`src/rtl/instruction_fetch_if.sv`:
```
// Instruction memory request/response bus between the fetch stage (master)
// and the instruction memory (slave). Request/grant handshake followed by a
// single-cycle rvalid pulse carrying the fetched word.
interface instruction_fetch_if #(
  parameter int XLEN = 32
);
  logic            req;
  logic [XLEN-1:0] addr;
  logic            gnt;
  logic            rvalid;
  logic [XLEN-1:0] rdata;

  modport master (
    output req,
    output addr,
    input  gnt,
    input  rvalid,
    input  rdata
  );

  modport slave (
    input  req,
    input  addr,
    output gnt,
    output rvalid,
    output rdata
  );
endinterface

```
`src/rtl/instruction_fetch.sv`:
```
// Single-issue fetch stage. Owns the program counter, fetches one word at a
// time over the instruction memory bus and holds it, with its PC, until the
// decode stage accepts it. The accept cycle selects the next PC.
//
// Optional feature: define FETCH_MISALIGN_CHK_EN to trap on a next PC whose
// low two bits are non-zero (adds output fetch_misalign and a TRAP state).
// Without it the low two bits of the next PC are simply cleared.
module instruction_fetch #(
  parameter int              XLEN     = 32,
  parameter logic [XLEN-1:0] RESET_PC = 32'h0000_0000
) (
  input  logic                 clk,
  input  logic                 rst_n,
  instruction_fetch_if.master  imem,
  input  logic [1:0]           pc_select,
  input  logic [XLEN-1:0]      imm,
  input  logic [XLEN-1:0]      rs1_data,
  input  logic                 inst_ready,
  output logic                 inst_valid,
  output logic [XLEN-1:0]      inst,
  output logic [XLEN-1:0]      inst_pc,
  output logic [XLEN-1:0]      pc_plus4
`ifdef FETCH_MISALIGN_CHK_EN
  ,
  output logic                 fetch_misalign
`endif
);

  localparam logic [XLEN-1:0] NOP        = 32'h0000_0013;
  localparam logic [XLEN-1:0] CLEAR_BIT0 = {{(XLEN-1){1'b1}}, 1'b0};
  localparam logic [XLEN-1:0] CLEAR_LOW2 = {{(XLEN-2){1'b1}}, 2'b00};

  typedef enum logic [2:0] {
    RESET_WAIT,
    REQ,
    WAIT_RSP,
    HOLD
`ifdef FETCH_MISALIGN_CHK_EN
    ,
    TRAP
`endif
  } state_t;

  state_t          state;
  logic [XLEN-1:0] fetch_pc;
  logic [XLEN-1:0] target;
  logic [XLEN-1:0] next_pc;
  logic            accept;

  // Link value for the instruction being presented; wraps silently.
  assign pc_plus4  = inst_pc + 32'd4;
  assign accept    = inst_valid && inst_ready;
  // The fetch address is the registered fetch PC; in TRAP it shows the fault.
  assign imem.addr = fetch_pc;

  // Next-PC selection from the downstream control code, using inst_pc as the PC term.
  always_comb begin
    // NOTE: every always_comb output gets a default first so no path infers a latch.
    target = pc_plus4;
    case (pc_select)
      2'b01:   target = inst_pc + imm;
      2'b10:   target = (rs1_data + imm) & CLEAR_BIT0;
      default: target = pc_plus4;
    endcase
`ifdef FETCH_MISALIGN_CHK_EN
    next_pc = target;
`else
    next_pc = target & CLEAR_LOW2;
`endif
  end

  // Fetch FSM with registered request and instruction outputs.
  always_ff @(posedge clk or negedge rst_n) begin
    if (!rst_n) begin
      state      <= RESET_WAIT;
      fetch_pc   <= RESET_PC;
      imem.req   <= 1'b0;
      inst_valid <= 1'b0;
      inst       <= NOP;
      inst_pc    <= RESET_PC;
`ifdef FETCH_MISALIGN_CHK_EN
      fetch_misalign <= 1'b0;
`endif
    end else begin
      // NOTE: sequential state uses non-blocking assignments so every register
      // samples pre-edge values regardless of statement order.
      case (state)
        RESET_WAIT: begin
          imem.req <= 1'b1;
          state    <= REQ;
        end
        REQ: begin
          // rvalid here is a protocol error and is deliberately ignored.
          if (imem.gnt) begin
            imem.req <= 1'b0;
            state    <= WAIT_RSP;
          end
        end
        WAIT_RSP: begin
          if (imem.rvalid) begin
            inst       <= imem.rdata;
            inst_pc    <= fetch_pc;
            inst_valid <= 1'b1;
            state      <= HOLD;
          end
        end
        HOLD: begin
          if (accept) begin
            fetch_pc   <= next_pc;
            inst_valid <= 1'b0;
`ifdef FETCH_MISALIGN_CHK_EN
            if (next_pc[1:0] != 2'b00) begin
              fetch_misalign <= 1'b1;
              state          <= TRAP;
            end else begin
              imem.req <= 1'b1;
              state    <= REQ;
            end
`else
            imem.req <= 1'b1;
            state    <= REQ;
`endif
          end
        end
`ifdef FETCH_MISALIGN_CHK_EN
        TRAP: begin
          // Terminal until reset.
          state <= TRAP;
        end
`endif
        default: begin
          state <= RESET_WAIT;
        end
      endcase
    end
  end

endmodule

```
`src/flat_wrapper.sv`:
```
// flat-port wrapper written by rule: the top's interface ports become plain ports
module instruction_fetch_flat 
#(
  parameter int              XLEN     = 32,
  parameter logic [XLEN-1:0] RESET_PC = 32'h0000_0000
)
  (clk, rst_n, pc_select, imm, rs1_data, inst_ready, inst_valid, inst, inst_pc, pc_plus4, imem_req, imem_addr, imem_gnt, imem_rvalid, imem_rdata);
  instruction_fetch_if #(.XLEN(XLEN)) imem_i ();
  input  logic clk;
  input  logic rst_n;
  input  logic [1:0] pc_select;
  input  logic [XLEN-1:0] imm;
  input  logic [XLEN-1:0] rs1_data;
  input  logic inst_ready;
  output logic inst_valid;
  output logic [XLEN-1:0] inst;
  output logic [XLEN-1:0] inst_pc;
  output logic [XLEN-1:0] pc_plus4;
  output wire logic [$bits(imem_i.req)-1:0] imem_req;
  output wire logic [$bits(imem_i.addr)-1:0] imem_addr;
  input wire logic [$bits(imem_i.gnt)-1:0] imem_gnt;
  input wire logic [$bits(imem_i.rvalid)-1:0] imem_rvalid;
  input wire logic [$bits(imem_i.rdata)-1:0] imem_rdata;
  assign imem_req = imem_i.req;
  assign imem_addr = imem_i.addr;
  assign imem_i.gnt = imem_gnt;
  assign imem_i.rvalid = imem_rvalid;
  assign imem_i.rdata = imem_rdata;
  instruction_fetch #(.XLEN(XLEN), .RESET_PC(RESET_PC)) u_core (.clk(clk), .rst_n(rst_n), .imem(imem_i), .pc_select(pc_select), .imm(imm), .rs1_data(rs1_data), .inst_ready(inst_ready), .inst_valid(inst_valid), .inst(inst), .inst_pc(inst_pc), .pc_plus4(pc_plus4));
endmodule
```
`config.mk`:
```
export PLATFORM = asap7
export DESIGN_NAME = instruction_fetch_flat
export DESIGN_NICKNAME = d
export VERILOG_FILES = /design/src/rtl/instruction_fetch_if.sv /design/src/rtl/instruction_fetch.sv /design/src/flat_wrapper.sv
export SDC_FILE = /design/constraint.sdc
export NUM_CORES = 1
export LEC_CHECK = 0
export BUFFER_PORTS_ARGS = -buffer_cell BUFx2_ASAP7_75t_R
export CORE_UTILIZATION = 49
export CORNER = TC
export CTS_CLUSTER_DIAMETER = 40
export DETAILED_ROUTE_END_ITERATION = 7
export GPL_ROUTABILITY_DRIVEN = 0
export HOLD_SLACK_MARGIN = 5.0
export PLACE_DENSITY = 0.84
export RECOVER_POWER = 50
export SYNTH_ARGS = -nofsm -noshare
export SYNTH_HDL_FRONTEND = slang
export SYNTH_SLANG_ARGS = --single-unit
```
`constraint.sdc`:
```
# times in ps, capacitances in fF
create_clock -name clk -period 710 [get_ports clk]
set_input_delay 0 -clock clk [delete_from_list [all_inputs] [get_ports clk]]
set_output_delay 0 -clock clk [all_outputs]
set_load 2 [all_outputs]
```
==> flow_summary.ini, run 1 <==
[route]
wl_m2_um = 1330
vias = 12570
route.m4.wl_um = 479
wl_per_cell_um = 2.361
drtIter0Drc = 484
drt-pass1-iter-count = 4
wirelength_um = 3900
via_per_inst = 7.606
drc = 0
postRouteAntennaNets = 0
m3_wirelength_um = 1934

[setup_path]
crit_top_cell = OR4x1
cp.arrival_ps = 541
crit_path_start_kind = flip-flop
slowest_delay_ps = 86
cp.required_ps = 710
criticalPathCategory = reg -> out
cp-end-kind = primary output
critPathBufInv = 1
path_max_fanout = 9
critical-path-top-delay-family = simple AND/OR/NAND/NOR gates
slowest_stage = DFFASRHQNx1
cp_cell_sequence = OR4x1 -> OR5x1 -> OR4x1 -> OR4x1 -> OR5x1 -> XNOR2x1 -> BUFx2

[die]
start_util_pct = 49.86
rows = 62
die_x_um = 19.00
ios = 233
core-area_um2 = 283.8
die_area_um2 = 360.8
die_height_um = 19.00

[synthesis]
ys_warn_count = 1
syn_avg_cell_area_um2 = 0.1275
async_reset_ff_share_pct = 100.0
ys_seq_area_share_pct = 25.71
yosysUniqueCellTypes = 41
netlist_instances = 1110
syn_area_um2 = 141.5
ys.flop_type = DFFASRHQNx1
ys_ff_latch = 96

[clock_tree]
cts_max_path_buffers = 2
clock_sink_count = 96
clkSlewWorstSetupHoldPaths_ps = 37
cts_made_buffers = 9
clockRootBuffer = BUFx4
htree_levels = 3
clk_latency_ps = 71
cts_tree = done
ctsResizeCount = 0

[global_routing]
grt_util_all_layers_pct = 12.67
grt_pass1_vias = 11210
grt_overflow = 0
grt_max_degree = 62
grt_pass1_wl_um = 5872

[finish]
ff_latch_area_um2 = 36.39
fin_area_um2 = 174.0
multi_input_area_um2 = 96.21
syn_to_final_growth_pct = 22.95
n_antenna_cell = 0
drive_gt1_share_pct = 54.12
fill_cells = 1458
nNetsFinal = 1627

[timing]
fmax_mhz = 1847
finalCritPeriodShare_pct = 76.25
fin_crit_ps = 541.4
maxSlewHeadroom_pct = 15.04
drv_slew = 0
tightest_slew_ps = 271.9
fin_skew_ps = 6.453
hold_violations = 0
setup_violations = 0
rsz0062_at_grt = false
setup_tns_ps = 0

[pwr]
power.density_nw_per_um2 = 8000
p_leak_uw = 0.1287
ir_drop_v = 0.002535

[outcome]
outcome = finished, final reports clean

[placement]
dp_hpwl_um = 2887
place_area_um2 = 162.2
port_buffers = 226

[worst_hold_path]
hold_class = in -> reg

[flow_run]
max_cap_violations = 0
## worst register-to-register path, stage delays in order (launching register included)
cell and delay, ps:
DFFASRHQNx1 86, OR4x1 59, OR5x1 87, OR4x1 65
OR4x1 57, OR5x1 64, XNOR2x1 29, AO221x1 33
OAI22x1 18, OAI21x1 16, BUFx2 21
## logic make-up (layout without fill, tap and decap cells)
| kind of cell | after synthesis | after routing | share of synthesized area (%) |
|---|---|---|---|
| adders and majority gates | 35 | 35 | 3.297 |
| buffers and inverters | 165 | 483 | 6.243 |
| AOI/OAI and AO/OA | 327 | 327 | 27.42 |
| DFF | 96 | 96 | 25.71 |
| xor gates and xnor gates | 130 | 130 | 14.74 |
| and+or+nand+nor | 355 | 355 | 22.52 |
| other | 2 | 102 | 0.06181 |
## what timing repair did
| item | in CTS | in global routing |
|---|---|---|
| hold endpoints to repair | 100 | 2 |
| hold buffers | 127 | 2 |
| setup buffers | 0 | 0 |
## cell usage after synthesis (2+ instances only)
| cell | n | area, um2 |
|---|---|---|
| AND2x2 | 145 | 12.68 |
| AND3x1 | 39 | 3.412 |
| AND4x1 | 16 | 1.633 |
| AND5x1 | 3 | 0.3499 |
| AO211x2 | 7 | 1.633 |
| AO21x1 | 112 | 9.798 |
| AO221x1 | 32 | 4.666 |
| AO222x2 | 8 | 1.400 |
| AO22x1 | 16 | 2.100 |
| AO31x2 | 7 | 1.633 |
| AO32x1 | 6 | 0.6998 |
| AOI211x1 | 3 | 0.5249 |
| AOI21x1 | 15 | 1.750 |
| AOI22x1 | 7 | 1.021 |
| BUFx2 | 54 | 3.937 |
| DFFASRHQNx1 | 96 | 36.39 |
| INVx1 | 110 | 4.811 |
| MAJx2 | 34 | 4.461 |
| NAND2x1 | 62 | 5.424 |
| NAND3x1 | 2 | 0.3208 |
| NOR2x1 | 13 | 1.137 |
| OA211x2 | 20 | 2.333 |
| OA21x2 | 59 | 6.022 |
| OA222x2 | 2 | 0.3499 |
| OA22x2 | 5 | 0.7290 |
| OA31x2 | 7 | 1.531 |
| OAI21x1 | 18 | 2.100 |
| OAI22x1 | 2 | 0.2916 |
| OR2x2 | 30 | 2.624 |
| OR3x1 | 29 | 2.537 |
| OR4x1 | 11 | 1.123 |
| OR5x1 | 4 | 0.4666 |
| XNOR2x2 | 65 | 10.42 |
| XOR2x2 | 64 | 10.26 |
## metal layers
layer  up-vias  part of all wire (%)  GRT usage [%]
M1        4575                     -              -
M2        6841                    34          28.75
M3         992                    50          26.78
M4         157                    12          3.020
M5           0                   4.0          3.033
M6           0                     0              0
M7           -                     0              0
## cells in the final DEF (no fill, tap or decap), types with 20 or more instances in the layout
master and count:
DFFASRHQNx1 96, MAJx2 34, AND3x1 39, XNOR2x2 65, TIEHIx1 96, XOR2x2 64
OR3x1 29, AND2x2 145, AO21x1 112, AO221x1 32, OR2x2 30, OA21x2 59
BUFx2 356, INVx1 110, OA211x2 20, NAND2x1 62
## worst paths after layout
kind / start / end / slack, ps / depth (start not counted)
worst max-delay path: u_core.inst_pc[2] / pc_plus4[31] / 169 / 7
worst min-delay path: rs1_data[24] / u_core.imem.addr[24] / 6 / 4
worst max register to register: u_core.inst_pc[2] / u_core.imem.addr[31] / 175 / 10
worst min register to register: u_core.imem.addr[10] / u_core.imem.addr[10] / 63 / 1
max in group asynchronous: rst_n / u_core.inst[4] / 554 / 7
min in group asynchronous: rst_n / u_core.inst[0] / 24 / 7
## stage by stage
step | cells | util (%) | hold slack (ps) | setup slack, ps | total power [uW]
3_3_place_gp | 1507 | 57.15 | 33.51 | 209.9 | 1257
4_1_cts | 1650 | 61.26 | 5.436 | 172.5 | 1385
2_1_floorplan | 1210 | - | -26.67 | 239.1 | 1051
6_report | 1652 | 61.31 | 5.872 | 168.6 | 1392
3_5_place_dp | 1507 | 57.15 | 34.66 | 204.4 | 1265
5_1_grt | 1652 | 61.31 | 5.149 | 154.7 | 1437
## cell type report
type,instances,share of cell area (%)
Tap cell,124,2.078
Clock buffer,9,0.5279
Tie cell,102,2.564
Clock inverter,7,0.8630
Timing Repair Buffer,357,15.00
Inverter,110,2.765
Multi-Input combinational cell,847,55.29
Sequential cell,96,20.91
## where the power goes
part	switching (uW)	total [uW]	internal [uW]
clock network	69.9	102	32.0
registers	74.7	348	273
logic	460	942	482
total	605	1390	787
## flip-flops by register name, indices dropped and copies added (netlist names)
register	cells
u_core.imem.req	1
u_core.inst_pc	30
u_core.imem.addr	30
u_core.inst_valid	1
u_core.inst	32
u_core.state	2
Power figures use the tool's default switching activity.
==> run 2: changes to the inputs <==
Settings changed: PLACE_DENSITY 0.84 to 0.87.
Clock period 710 ps to 440 ps, I/O delays scaled along.
==> flow_summary.ini, run 2 (synthesis results as in run 1) <==
[worst_hold_path]
hold_path_end = u_core.imem.addr[27]
hold_depth = 5
hold_class = in -> reg
hp-start = rs1_data[27]

[clock_tree]
htree_levels = 3
clk_latency_ps = 71
clockRootBuffer = BUFx4
cts_max_path_buffers = 2
clock_sink_count = 96
cts_made_buffers = 9
cts_tree = done
clkSlewWorstSetupHoldPaths_ps = 37

[global_routing]
grt_max_degree = 48
grt_overflow = 0
grt_pass1_vias = 11490
grt_pass1_wl_um = 6068
grt_util_all_layers_pct = 13.03

[finish]
drive_gt1_share_pct = 55.05
fill_cells = 1452
largest_reg_flops = 32
syn_to_final_growth_pct = 24.58
final_cell_mix = 355 x BUFx2, 145 x AND2x2, 111 x AO21x1, 110 x INVx1
fin_cells = 1679
top_register = u_core.inst
n_antenna_cell = 0
final_common_cell = BUFx2
nNetsFinal = 1654

[pwr]
power.density_nw_per_um2 = 13050
ir_drop_v = 0.003895
p_leak_uw = 0.1327

[setup_path]
cp.required_ps = 440
r2r_end = u_core.imem.addr[30]
slowest_delay_ps = 67
critical-path-top-delay-family = simple AND/OR/NAND/NOR gates
crit_top_cell = OR4x1
cp.arrival_ps = 435
rr_worst_depth = 13
cp-end-kind = primary output
rrSetupSlack_ps = 13
criticalPathCategory = reg -> out
critPathBufInv = 1
rr_startpoint = u_core.inst_pc[2]
startpoint = u_core.inst_pc[13]
crit_path_start_kind = flip-flop
slowest_stage = DFFASRHQNx1
path_max_fanout = 3
cp_cell_sequence = OR4x1 -> OR5x1 -> OR4x1 -> OR4x1 -> OR5x1 -> XNOR2x1 -> BUFx3

[timing]
maxSlewHeadroom_pct = 25.51
tightest_slew_ps = 238.4
fin_skew_ps = 7.094
drv_slew = 0
fmax_mhz = 2298
setup_violations = 0
hold_violations = 0
fin_crit_ps = 435.2
rsz0062_at_grt = true
hold-worst-slack_ps = 6.408
finalCritPeriodShare_pct = 98.91

[flow_run]
max_cap_violations = 0

[die]
die_x_um = 19.00
ios = 233
rows = 62
die_area_um2 = 360.8
die_height_um = 19.00
start_util_pct = 49.86
core-area_um2 = 283.8

[route]
via_per_inst = 7.624
route.m4.wl_um = 530
drtIter0Drc = 357
postRouteAntennaNets = 0
drc = 0
drt-pass1-iter-count = 4
wl_m2_um = 1331
wirelength_um = 4017
wl_per_cell_um = 2.392
vias = 12800
m3_wirelength_um = 2013

[outcome]
outcome = finished, final reports clean

[placement]
dp_cells = 1526
port_buffers = 226
dp_hpwl_um = 2999
## run 2: worst register-to-register path, delay by kind of cell (launching register included)
| kind | cells | stage delay [ps] |
|---|---|---|
| AO/OA/AOI/OAI | 4 | 109 |
| AND/OR/NAND/NOR | 3 | 98 |
| flip-flops | 1 | 67 |
| buffers and inverters | 3 | 59 |
| adder cells (fa/ha/maj) | 2 | 54 |
| XOR/XNOR | 1 | 24 |
## run 2: per-stage QoR
stage / util (%) / power (uW) / worst slack [ps] / area (um2) / setup TNS (ps)
final: 62.12 / 2302 / 4.817 / 176.3 / 0
after floorplan: - / 1697 / -24.49 / 146.0 / -79.97
after CTS: 62.05 / 2276 / 0.6596 / 176.1 / 0
after global placement: 57.74 / 2061 / 10.41 / 163.9 / 0
after detailed placement: 57.74 / 2077 / 3.487 / 163.9 / 0
after global routing: 62.12 / 2368 / -4.459 / 176.3 / -4.726
## run 2: repair_timing
item	4_1_cts	5_1_grt
hold buffers	129	1
pin swaps	6	8
setup buffers	6	2
hold endpoints to repair	102	1
endpoints found under the setup margin	6	9
## run 2: report_power, final
group | leakage, uW | switching, uW | internal [uW] | total [uW]
clock | 0.00239 | 115 | 51.6 | 167
combinational | 0.113 | 776 | 810 | 1590
sequential | 0.0174 | 109 | 440 | 549
total | 0.133 | 1000 | 1300 | 2300
## run 2: layout make-up
cell class              instances  area (um2)  share of cell area [%]
multi-input cells             847       96.29                   54.61
clock buffers                   9      0.9185                  0.5210
inverters                     110       4.811                   2.729
flip-flops and latches         96       36.39                   20.64
tie cells                     102       4.461                   2.530
repair buffers                384       28.53                   16.18
clock inverters                 7       1.298                  0.7360
well taps                     124       3.616                   2.051
## run 2: worst max path at each step
| stage | end | cells after the start |
|---|---|---|
| CTS | pc_plus4[31] | 7 |
| global route | pc_plus4[31] | 7 |
| floorplan | u_core.imem.addr[31] | 10 |
| global placement | u_core.imem.addr[31] | 9 |
| finish | pc_plus4[31] | 7 |
| detailed placement | u_core.imem.addr[31] | 9 |
## run 2: per-layer routing
metal	GRT usage (%)	part of all wire, %	up-vias
M6	0	0.025	0
M2	29.39	33	6903
M3	27.69	50	1123
M4	3.419	13	143
M5	2.773	3.5	2
M1	-	-	4629
M7	0	0	-
